$ cat config.mk
export PLATFORM = asap7
export DESIGN_NAME = riscv_idq
export DESIGN_NICKNAME = d
export VERILOG_FILES = /design/src/rtl/riscv_pkg.sv /design/src/rtl/riscv_decode.sv /design/src/rtl/riscv_idq.sv
export SDC_FILE = /design/constraint.sdc
export NUM_CORES = 1
export LEC_CHECK = 0
export BUFFER_PORTS_ARGS = -buffer_cell BUFx2_ASAP7_75t_R
export CAP_MARGIN = 20
export CORE_MARGIN = 2
export CORE_UTILIZATION = 55
export CORNER = TC
export CTS_CLUSTER_DIAMETER = 15
export CTS_CLUSTER_SIZE = 28
export DETAILED_ROUTE_END_ITERATION = 8
export PLACE_DENSITY = 0.73
export SKIP_CTS_REPAIR_TIMING = 1
export SLEW_MARGIN = 20
export SYNTH_ARGS = -nofsm -noshare
export SYNTH_HDL_FRONTEND = slang
export SYNTH_SLANG_ARGS = --single-unit
$ cat constraint.sdc
# times in ps, capacitances in fF
create_clock -name clock -period 790 [get_ports clock]
set_clock_uncertainty 10 [all_clocks]
set_input_delay 39.5 -clock clock [delete_from_list [all_inputs] [get_ports clock]]
set_output_delay 39.5 -clock clock [all_outputs]
set_load 5 [all_outputs]
$ cat src/rtl/riscv_pkg.sv
// Shared types and constants for the instruction decode queue.
// The entry layout is fixed here; the queue's ADDR_W/SEQ_W defaults track these values.
package riscv_pkg;

    localparam int IDQ_ADDR_W = 32;
    localparam int IDQ_SEQ_W  = 64;
    localparam int IDQ_DATA_W = 32;

    // Keeps the low half of a word; a compressed instruction lives in [15:0].
    localparam logic [31:0] C_HI_MASK = 32'h0000_FFFF;

    typedef struct packed {
        logic [IDQ_SEQ_W-1:0]  seq;
        logic [IDQ_ADDR_W-1:0] addr;
        logic [IDQ_DATA_W-1:0] data;
        logic                  defined;
        logic                  compressed;
    } idq_entry_t;

endpackage

$ cat src/rtl/riscv_decode.sv
// Lightweight RV32I/RVC classifier.
// Flags 16-bit encodings and recognises the base major opcodes.
module riscv_decode (
    input  logic [31:0] instr,
    output logic        defined,
    output logic        compressed
);

    // Only the low half and the major opcode fields take part in classification.
    logic unused_hi;
    assign unused_hi = ^instr[31:16];

    always_comb begin
        compressed = (instr[1:0] != 2'b11);
        defined    = 1'b0;
        if (compressed) begin
            // The all-zero halfword is the architecturally illegal instruction.
            defined = (instr[15:0] != 16'h0000);
        end else begin
            case (instr[6:0])
                7'b0110111, 7'b0010111, 7'b1101111,
                7'b1100011, 7'b0000011, 7'b0100011,
                7'b0010011, 7'b0110011, 7'b0001111,
                7'b1110011: defined = 1'b1;
                7'b1100111: defined = (instr[14:12] == 3'b000);
                default:    defined = 1'b0;
            endcase
        end
    end

endmodule

$ cat src/rtl/riscv_idq.sv
// Decode queue between fetch and execute: decodes, sequence-tags and buffers
// up to DEPTH instructions behind valid/ready handshakes, with a pipeline flush.
module riscv_idq
    import riscv_pkg::*;
#(
    parameter int DEPTH  = 4,
    parameter int ADDR_W = IDQ_ADDR_W,
    parameter int SEQ_W  = IDQ_SEQ_W
) (
    input  logic                   clock,
    input  logic                   reset,
    input  logic                   flush,
    input  logic                   ifu_vld,
    output logic                   ifu_rdy,
    input  logic [ADDR_W-1:0]      ifu_addr,
    input  logic [31:0]            ifu_data,
    output logic                   idu_vld,
    input  logic                   idu_rdy,
    output logic [SEQ_W-1:0]       idu_seq,
    output logic [ADDR_W-1:0]      idu_addr,
    output logic [31:0]            idu_data,
    output logic                   idu_defined,
    output logic                   idu_compressed,
    output logic [$clog2(DEPTH):0] idu_count
);

    localparam int PTR_W = $clog2(DEPTH);
    localparam int CNT_W = PTR_W + 1;

    // Handshakes: a transfer happens on a rising edge where valid and ready are
    // both high; ready never depends on the same-side valid, and an offered
    // valid with its payload is held by the producer until it is accepted.

    logic [PTR_W-1:0] wr_ptr_q, wr_ptr_d;
    logic [PTR_W-1:0] rd_ptr_q, rd_ptr_d;
    logic [CNT_W-1:0] cnt_q, cnt_d;
    logic [SEQ_W-1:0] seq_ctr_q, seq_ctr_d;
    idq_entry_t       mem_q [DEPTH];
    idq_entry_t       entry_d;
    idq_entry_t       head;
    logic             dec_defined;
    logic             dec_compressed;
    logic             push;
    logic             pop;

    riscv_decode u_decode (
        .instr      (ifu_data),
        .defined    (dec_defined),
        .compressed (dec_compressed)
    );

    assign ifu_rdy = (cnt_q != CNT_W'(DEPTH)) & ~flush;
    assign idu_vld = (cnt_q != '0);
    assign push    = ifu_vld & ifu_rdy;
    assign pop     = idu_vld & idu_rdy;

    always_comb begin
        wr_ptr_d           = wr_ptr_q;
        rd_ptr_d           = rd_ptr_q;
        cnt_d              = cnt_q;
        seq_ctr_d          = seq_ctr_q;
        entry_d            = '0;
        entry_d.seq        = seq_ctr_q;
        entry_d.addr       = ifu_addr;
        entry_d.data       = dec_compressed ? (ifu_data & C_HI_MASK) : ifu_data;
        entry_d.defined    = dec_defined;
        entry_d.compressed = dec_compressed;
        // The sequence counter survives a flush so tags stay unique afterwards.
        if (flush) begin
            wr_ptr_d = '0;
            rd_ptr_d = '0;
            cnt_d    = '0;
        end else begin
            if (push) begin
                wr_ptr_d  = wr_ptr_q + 1'b1;
                seq_ctr_d = seq_ctr_q + 1'b1;
            end
            if (pop) begin
                rd_ptr_d = rd_ptr_q + 1'b1;
            end
            case ({push, pop})
                2'b10:   cnt_d = cnt_q + 1'b1;
                2'b01:   cnt_d = cnt_q - 1'b1;
                default: cnt_d = cnt_q;
            endcase
        end
    end

    always_ff @(posedge clock or posedge reset) begin
        if (reset) begin
            wr_ptr_q  <= '0;
            rd_ptr_q  <= '0;
            cnt_q     <= '0;
            seq_ctr_q <= '0;
        end else begin
            wr_ptr_q  <= wr_ptr_d;
            rd_ptr_q  <= rd_ptr_d;
            cnt_q     <= cnt_d;
            seq_ctr_q <= seq_ctr_d;
        end
    end

    // Storage carries no reset; an empty queue masks it at the outputs.
    always_ff @(posedge clock) begin
        if (push) begin
            mem_q[wr_ptr_q] <= entry_d;
        end
    end

    assign head           = idu_vld ? mem_q[rd_ptr_q] : '0;
    assign idu_seq        = head.seq;
    assign idu_addr       = head.addr;
    assign idu_data       = head.data;
    assign idu_defined    = head.defined;
    assign idu_compressed = head.compressed;
    assign idu_count      = cnt_q;

endmodule

Word level (Yosys, flattened, before mapping)
Memories as Yosys holds them, arrays and structs flattened.
Index checks and enable logic that the tools add are counted.
{ "word_totals": {"ram_bits": 520, "inputBits": 69, "wordCells": 49, "out_inout_bits": 135, "memories": 1, "reg_bits": 71} }
{ "op_classes": {"n_mux": 12, "n_eq_ne": 15, "bitwise_logic": 4, "addsub": 5, "reduce_logical": 8} }
{ "mem_list": {"columns": ["name", "words", "width", "read_ports", "rd_clocked_by_memory_dff", "wr", "line_no", "source"], "rows": [
  ["mem_q", 4, 130, 1, 0, 1, "riscv_idq.sv:38", "idq_entry_t mem_q [DEPTH];"]
]} }
{ "op_table": {"columns": ["operator", "count"], "rows": [
  ["2-to-1 mux 130 bit", 1],
  ["adder 64 x 1 -> 64 bit, second input constant", 1],
  ["2-to-1 mux 32 bit", 1],
  ["== test 7 bit, second input constant", 4],
  ["== test 7 x 6 -> 1 bit, second input constant", 3],
  ["nonzero test 16 bit", 1],
  ["== test 7 x 5 -> 1 bit, second input constant", 2],
  ["OR reduction 10 bit", 1],
  ["2-to-1 mux 2 bit", 4],
  ["== test 7 x 2 -> 1 bit, second input constant", 1],
  ["== test 7 x 4 -> 1 bit, second input constant", 1],
  ["one-hot mux 3 bit (2 select lines)", 1],
  ["nonzero test 3 bit", 2],
  ["adder 2 x 1 -> 2 bit, second input constant", 2],
  ["nonzero test 2 bit", 2],
  ["adder 3 x 1 -> 3 bit, second input constant", 1],
  ["AND 1 bit", 3],
  ["logical NOT 3 bit", 1],
  ["2-to-1 mux 1 bit", 3],
  ["2-to-1 mux 3 bit", 1],
  ["inequality test 3 bit, second input constant", 1],
  ["subtractor 3 x 1 -> 3 bit, second input constant", 1],
  ["== test 2 x 1 -> 1 bit, second input constant", 1],
  ["== test 2 bit, second input constant", 1],
  ["other kinds (4)", 4]
]} }

Depth between registers and ports, before layout
Gate-level depths: netlist of the first run.
{ "logic_depth": {"word_depth": 6, "mapped_depth": 8} }

Cells and area by module
Synthesis of the first run repeated with hierarchy kept, for this count alone.
{ "unflattened": {"cells_unflattened": 3092, "area_unflattened_um2": 402.729} }
{ "by_module_without_submodules": {"columns": ["module", "area_per_inst_um2", "cells_each", "instances"], "rows": [
  ["riscv_idq", 400.935, 3073, 1],
  ["riscv_decode", 1.793, 19, 1]
]} }

Worst setup path after synthesis of the first run
OpenSTA, ideal clock, no wires.
{ "synth_timing": {"path_type": "register to register", "from": "reg seq_ctr_q[21]", "to": "reg seq_ctr_q[53]", "stages_incl_launch_ff": 7, "setup_slack_ps": 417.0, "path_buffers": 1, "period_less_slack_ps": 373.0, "arrival_time_ps": 344.1, "t_required_ps": 761.1, "cell_sequence": "DFFASRHQNx1 > BUFx4f > OR4x1 > OR5x1 > OR4x1 > OR5x1 > XOR2x2"} }
{ "synth_between": {"elab_chain_len": 1} }
{ "synth_rtl": {"columns": ["element", "line_no", "source"], "rows": [
  ["start, declared", "riscv_idq.sv:37", "logic [SEQ_W-1:0] seq_ctr_q, seq_ctr_d;"],
  ["start signal, assigned", "riscv_idq.sv:99", "seq_ctr_q <= seq_ctr_d;"],
  ["adder 64 x 1 -> 64 bit", "riscv_idq.sv:76", "seq_ctr_d = seq_ctr_q + 1'b1;"]
]} }
No other way between the ends.
A chain may end at the register's enable or synchronous reset.

Worst setup path in the final report of the first run
{ "layout_timing": {"from": "reg rd_ptr_q[1]", "to": "out idu_addr[12]"} }
{ "layout_between": {"elab_chain_len": 2} }
{ "layout_rtl": {"columns": ["element", "line_no", "source"], "rows": [
  ["start, declared", "riscv_idq.sv:35", "logic [PTR_W-1:0] rd_ptr_q, rd_ptr_d;"],
  ["start signal, assigned", "riscv_idq.sv:97", "rd_ptr_q <= rd_ptr_d;"],
  ["memory read (4 x 130 bit)", null, null],
  ["2-to-1 mux 130 bit", "riscv_idq.sv:110", "assign head = idu_vld ? mem_q[rd_ptr_q] : '0;"],
  ["end, declared", "riscv_idq.sv:20", "output logic [ADDR_W-1:0] idu_addr,"]
]} }
No other way between the ends.

==> results.ini, run 1 <==
[setup_path]
rr_worst_depth = 8
crit_top_cell = BUFx24
path_buf_inv = 4
slowest_stage = DFFASRHQNx1
crit_path_start_kind = register
crit_arrival_ps = 492
required_ps = 741
path_class = reg -> out
r2r_start = idu_count[0]
cp_cell_sequence = BUFx10 > BUFx24 > BUFx24 > NAND2x1 > OA211x2 > OA21x2 > BUFx2
crit_fanout = 77
cp-end-kind = primary output
crit_family = buffers and inverters
timing.rr.end = mem_q[0][9]
rrSetupSlack_ps = 313
slowest_delay_ps = 81

[clocking]
clk_latency_ps = 102
cts_buffer_depth = 3
clock_sinks = 591
cts.htree.levels = 1
cts_buffers = 25
clk_pin_slew_ps = 20
cts_tree = built
cts-root-buf = BUFx8

[logic_synthesis]
synth_cells = 3117
ys_warn_count = 1
synth-async-reset-ratio_pct = 12.0
yosys-top-cells-area = DFFHQNx1 (37%), NAND2x1 (8.9%), OA211x2 (7.5%), OA21x2 (7.0%), DFFASRHQNx1 (6.6%)
yosysTopAreaCellShare_pct = 37.4
synth-seq-cells = 591
ys_seq_area_share_pct = 44.0
synth_cell_types = 31
avgSynthCellArea_um2 = 0.130
syn_area_um2 = 406
post-synth-top-area-cell = DFFHQNx1
synthFlopType = DFFHQNx1

[grt]
overflow = 0
grt_pass1_vias = 24800
grt_use_total_pct = 10.1
grt_max_degree = 183
grt_pass1_wl_um = 13100

[sta]
tightest_slew_ps = 261
fin_crit_sh_pct = 68.5
grt_setup_unrepaired = false
setup_tns_ps = 0
hold_viol_final = 0
slew_headroom_pct = 18.3
fin_ws_ps = 249
setup_violations = 0
max_freq_mhz = 1850
min_period_ps = 541
slew_viol_final = 0

[place]
dp_cells = 3383
portBuffers = 203
hpwl_um = 5170
dpl_worst_slack_ps = 344
routabilityCongestion = 0.544

[run]
maxCapViolations = 0

[power]
ir_worst_vdd_v = 0.00374
finalPower_mw = 2.83
p_leak_nw = 403
p_per_area_nw_per_um2 = 6400

[finish]
fin_nets = 3465
stdcell_count = 3656
drive_above_1_share_pct = 40.8
antennaDiodeCount = 0
area_growth_pct = 9.11

[die]
rows = 100
die_h_um = 31.2
die_w_um = 31.2
start_util_pct = 55.4
ios = 204
fp.coreArea_um2 = 732
fp.dieArea_um2 = 971

[min_path]
min-delay-start = ifu_addr[11]
hold_end = mem_q[0][45]
worstHoldPathType = in -> reg
hold-path-cell-count = 5

[drt]
drtIter0Drc = 628
wl_m4_um = 802
drc_errors = 0
wl_m3_um = 4370
routed_wl_um = 8700
avgRoutedWirePerCell_um = 2.38
wl_m2_um = 3350
dr.pass1.iters = 4
ant_nets = 0
num_vias = 27900
viasPerCell = 7.64

[outcome]
status = completed

kinds of logic (layout without fill, tap and decap cells):
logic type | count (synthesis) | in the layout | share of synthesized area, %
buffers and inverters | 561 | 779 | 8.12
AO/OA/AOI/OAI | 927 | 927 | 23.9
XOR/XNOR | 65 | 65 | 2.57
flip-flops | 591 | 591 | 44.0
AND/OR/NAND/NOR | 972 | 972 | 21.4
other | 1 | 71 | 0.0108
cell usage after synthesis, drive strengths merged (3+ instances only):
library cell  count
DFFHQN          520
OR4              49
AO21            247
NAND2           413
OR3              49
XNOR2            14
OA21            280
XOR2             51
DFFASRHQN        71
AOI21           130
OR5              25
BUF             284
AND4              3
INV             277
AND3             27
OA211           261
NOR2            125
OR2              15
OAI21             4
AND2            263
power by group:
part	switching [mW]	internal (mW)	total, mW
clock	0.287	0.220	0.507
sequential	0.180	1.32	1.50
combinational	0.380	0.447	0.828
worst register-to-register path, stage by stage (launching register included):
cell and delay, ps:
DFFASRHQNx1 80, AND2x2 39, AOI211x1 16, BUFx3 33
AND3x1 113, BUFx10 79, NOR2x1 53, AO21x1 26
BUFx2 20
state kept, by name, indices dropped and copies added (netlist names):
register,cells
mem_q,520
seq_ctr_q,64
idu_count,3
rd_ptr_q,2
wr_ptr_q,2
metal layers:
layer / GRT usage (%) / part of all wire [%] / vias up
M3: 21.1 / 50 / 1544
M6: 0 / 0 / 0
M5: 1.38 / 2.1 / 0
M7: 0 / 0 / -
M1: - / - / 10700
M2: 24.4 / 39 / 15500
M4: 2.03 / 9.2 / 164
metrics by stage:
step	util [%]	cell area, um2	hold WS (ps)
after floorplan	-	409	37.7
after global placement	56.5	414	43.1
final	60.5	443	6.00
after global routing	60.5	443	-0.0723
after CTS	57.8	423	-52.8
after detailed placement	56.6	414	43.6
cell type report:
| type | count | area, um2 |
|---|---|---|
| clock buffers | 35 | 8.31 |
| clock inverters | 1 | 0.554 |
| fillers | 3758 | 289 |
| inverters | 277 | 12.2 |
| multi-input cells | 1964 | 194 |
| flip-flops and latches | 591 | 179 |
| well taps | 251 | 7.32 |
| tie cells | 71 | 3.11 |
| repair buffers | 466 | 38.5 |
how the worst max path moves through the flow:
stage	startpoint	endpoint	slack, ps	cells after the start
global placement	idu_count[2]	mem_q[2][0]	350	6
detailed placement	idu_count[0]	mem_q[0][10]	344	7
CTS	idu_count[2]	idu_addr[29]	277	4
global route	rd_ptr_q[1]	idu_addr[12]	237	7
finish	rd_ptr_q[1]	idu_addr[12]	249	7
floorplan	seq_ctr_q[21]	seq_ctr_q[53]	417	6
cell usage in the layout (no fill, tap or decap), drive strengths merged, types with 51 or more instances in the layout:
master,instances
OA21,280
NAND2,413
AND2,263
OA211,261
DFFHQN,520
NOR2,125
XOR2,51
AO21,247
DFFASRHQN,71
TIEHI,71
INV,277
BUF,501
AOI21,130
Power figures use the tool's default switching activity.
==> run 2: changes to the inputs <==
Settings changed: PLACE_DENSITY 0.73 to 0.76.
Clock period 790 ps to 440 ps, I/O delays scaled along.
==> results.ini, run 2 (synthesized netlist as in run 1, its figures left out) <==
[drt]
wl_m3_um = 4490
wl_m2_um = 3260
ant_nets = 0
avgRoutedWirePerCell_um = 2.35
drc_errors = 0
wl_m4_um = 891
drtIter0Drc = 872
routed_wl_um = 8870
num_vias = 28900
dr.pass1.iters = 4
viasPerCell = 7.65

[sta]
slew_viol_final = 0
hold_viol_final = 0
setup_violations = 0
fin_crit_sh_pct = 98.0
slew_headroom_pct = 6.53
min_period_ps = 431
grt_setup_unrepaired = false
max_freq_mhz = 2320
tightest_slew_ps = 299

[finish]
final_util_pct = 62.1
antennaDiodeCount = 0
fillCellCount = 3535
drive_above_1_share_pct = 43.7
final_common_cell = DFFHQNx1
design_area_um2 = 455
max_flop_register = mem_q
fin_nets = 3582
layout_common_cells = DFFHQNx1 (520), BUFx2 (511), NAND2x1 (378)
area_growth_pct = 12.0
largest_reg_flops = 520

[power]
ir_worst_vdd_v = 0.00719
p_per_area_nw_per_um2 = 11300
p_leak_nw = 420

[clocking]
cts_buffers = 25
cts_buffer_depth = 3
cts.htree.levels = 1
clk_pin_slew_ps = 21
clock_sinks = 591
cts_tree = built
clk_latency_ps = 101
cts-root-buf = BUFx8

[setup_path]
crit_path_start_kind = register
cp-end-kind = primary output
crit_fanout = 36
path_class = reg -> out
required_ps = 408
crit_arrival_ps = 399

[min_path]
worstHoldPathType = in -> reg

[place]
routabilityCongestion = 0.563
place_area_um2 = 420
portBuffers = 203
hpwl_um = 5390

[die]
fp.dieArea_um2 = 971
rows = 100
die_h_um = 31.2
start_util_pct = 55.4
die_w_um = 31.2
fp.coreArea_um2 = 732
ios = 204

[grt]
grt_pass1_wl_um = 13200
grt_use_total_pct = 10.1
grt_max_degree = 111
grt_pass1_vias = 25500
overflow = 0

[outcome]
status = completed

[run]
maxCapViolations = 0

run 2: cell count changes in the layout (fill, tap and decap cells not counted), moves of 2 or more:
cell     change
NAND2x1     -35
BUFx2       +68
BUFx6f       +8
BUFx3       +39
BUFx24       +2
NAND2x2     +35
BUFx10       -3
run 2: metal layers:
metal / global-route usage [%] / up-vias / part of all wire [%]
M1: - / 11000 / -
M2: 23.3 / 16000 / 37
M3: 21.7 / 1738 / 51
M4: 2.25 / 186 / 10
M5: 1.61 / 2 / 2.5
M6: 0.00623 / 2 / 0
M7: 0.0287 / - / 0.023
run 2: worst paths after layout:
| check | startpoint | to | slack [ps] | cells after the start |
|---|---|---|---|---|
| worst max-delay path | rd_ptr_q[1] | idu_addr[13] | 9 | 7 |
| worst min-delay path | ifu_data[21] | mem_q[1][23] | 3 | 6 |
| worst max register to register | idu_count[2] | mem_q[3][95] | 11 | 6 |
| worst min register to register | mem_q[0][129] | mem_q[0][129] | 43 | 1 |
| max in group asynchronous | reset | seq_ctr_q[34] | 338 | 7 |
| min in group asynchronous | reset | seq_ctr_q[48] | 23 | 7 |
run 2: area by class of cell:
cell class | count | area, um2 | area share (%)
Tie cell | 71 | 3.11 | 0.683
Multi-Input combinational cell | 1964 | 196 | 43.2
Inverter | 277 | 12.2 | 2.67
Clock inverter | 1 | 0.554 | 0.122
Clock buffer | 33 | 8.16 | 1.80
Tap cell | 251 | 7.32 | 1.61
Sequential cell | 591 | 179 | 39.3
Timing Repair Buffer | 583 | 48.5 | 10.7
run 2: critical path, cell delays in order (launching register included):
cell and delay [ps]:
DFFASRHQNx1 67, BUFx3 28, BUFx6f 31, BUFx6f 41
NAND2x1 27, OA211x2 30, OA21x2 21, BUFx2 27
run 2: report_power, final:
part	internal [mW]	leakage (nW)	total, mW	switching (mW)
sequential	2.37	131	2.66	0.294
clock	0.391	13.0	0.900	0.509
combinational	0.843	276	1.58	0.738
total	3.60	420	5.14	1.54
run 2: through the flow:
step	worst slack [ps]	TNS, ps	power [mW]	hold slack (ps)	cells
after floorplan	67.0	0	3.97	20.2	3187
after CTS	-2.31	-6.71	5.05	-70.6	3464
after detailed placement	50.8	0	4.19	39.9	3430
after global placement	52.3	0	4.15	40.5	3430
final	8.94	0	5.14	2.88	3771
after global routing	0.459	0	5.29	-0.446	3771
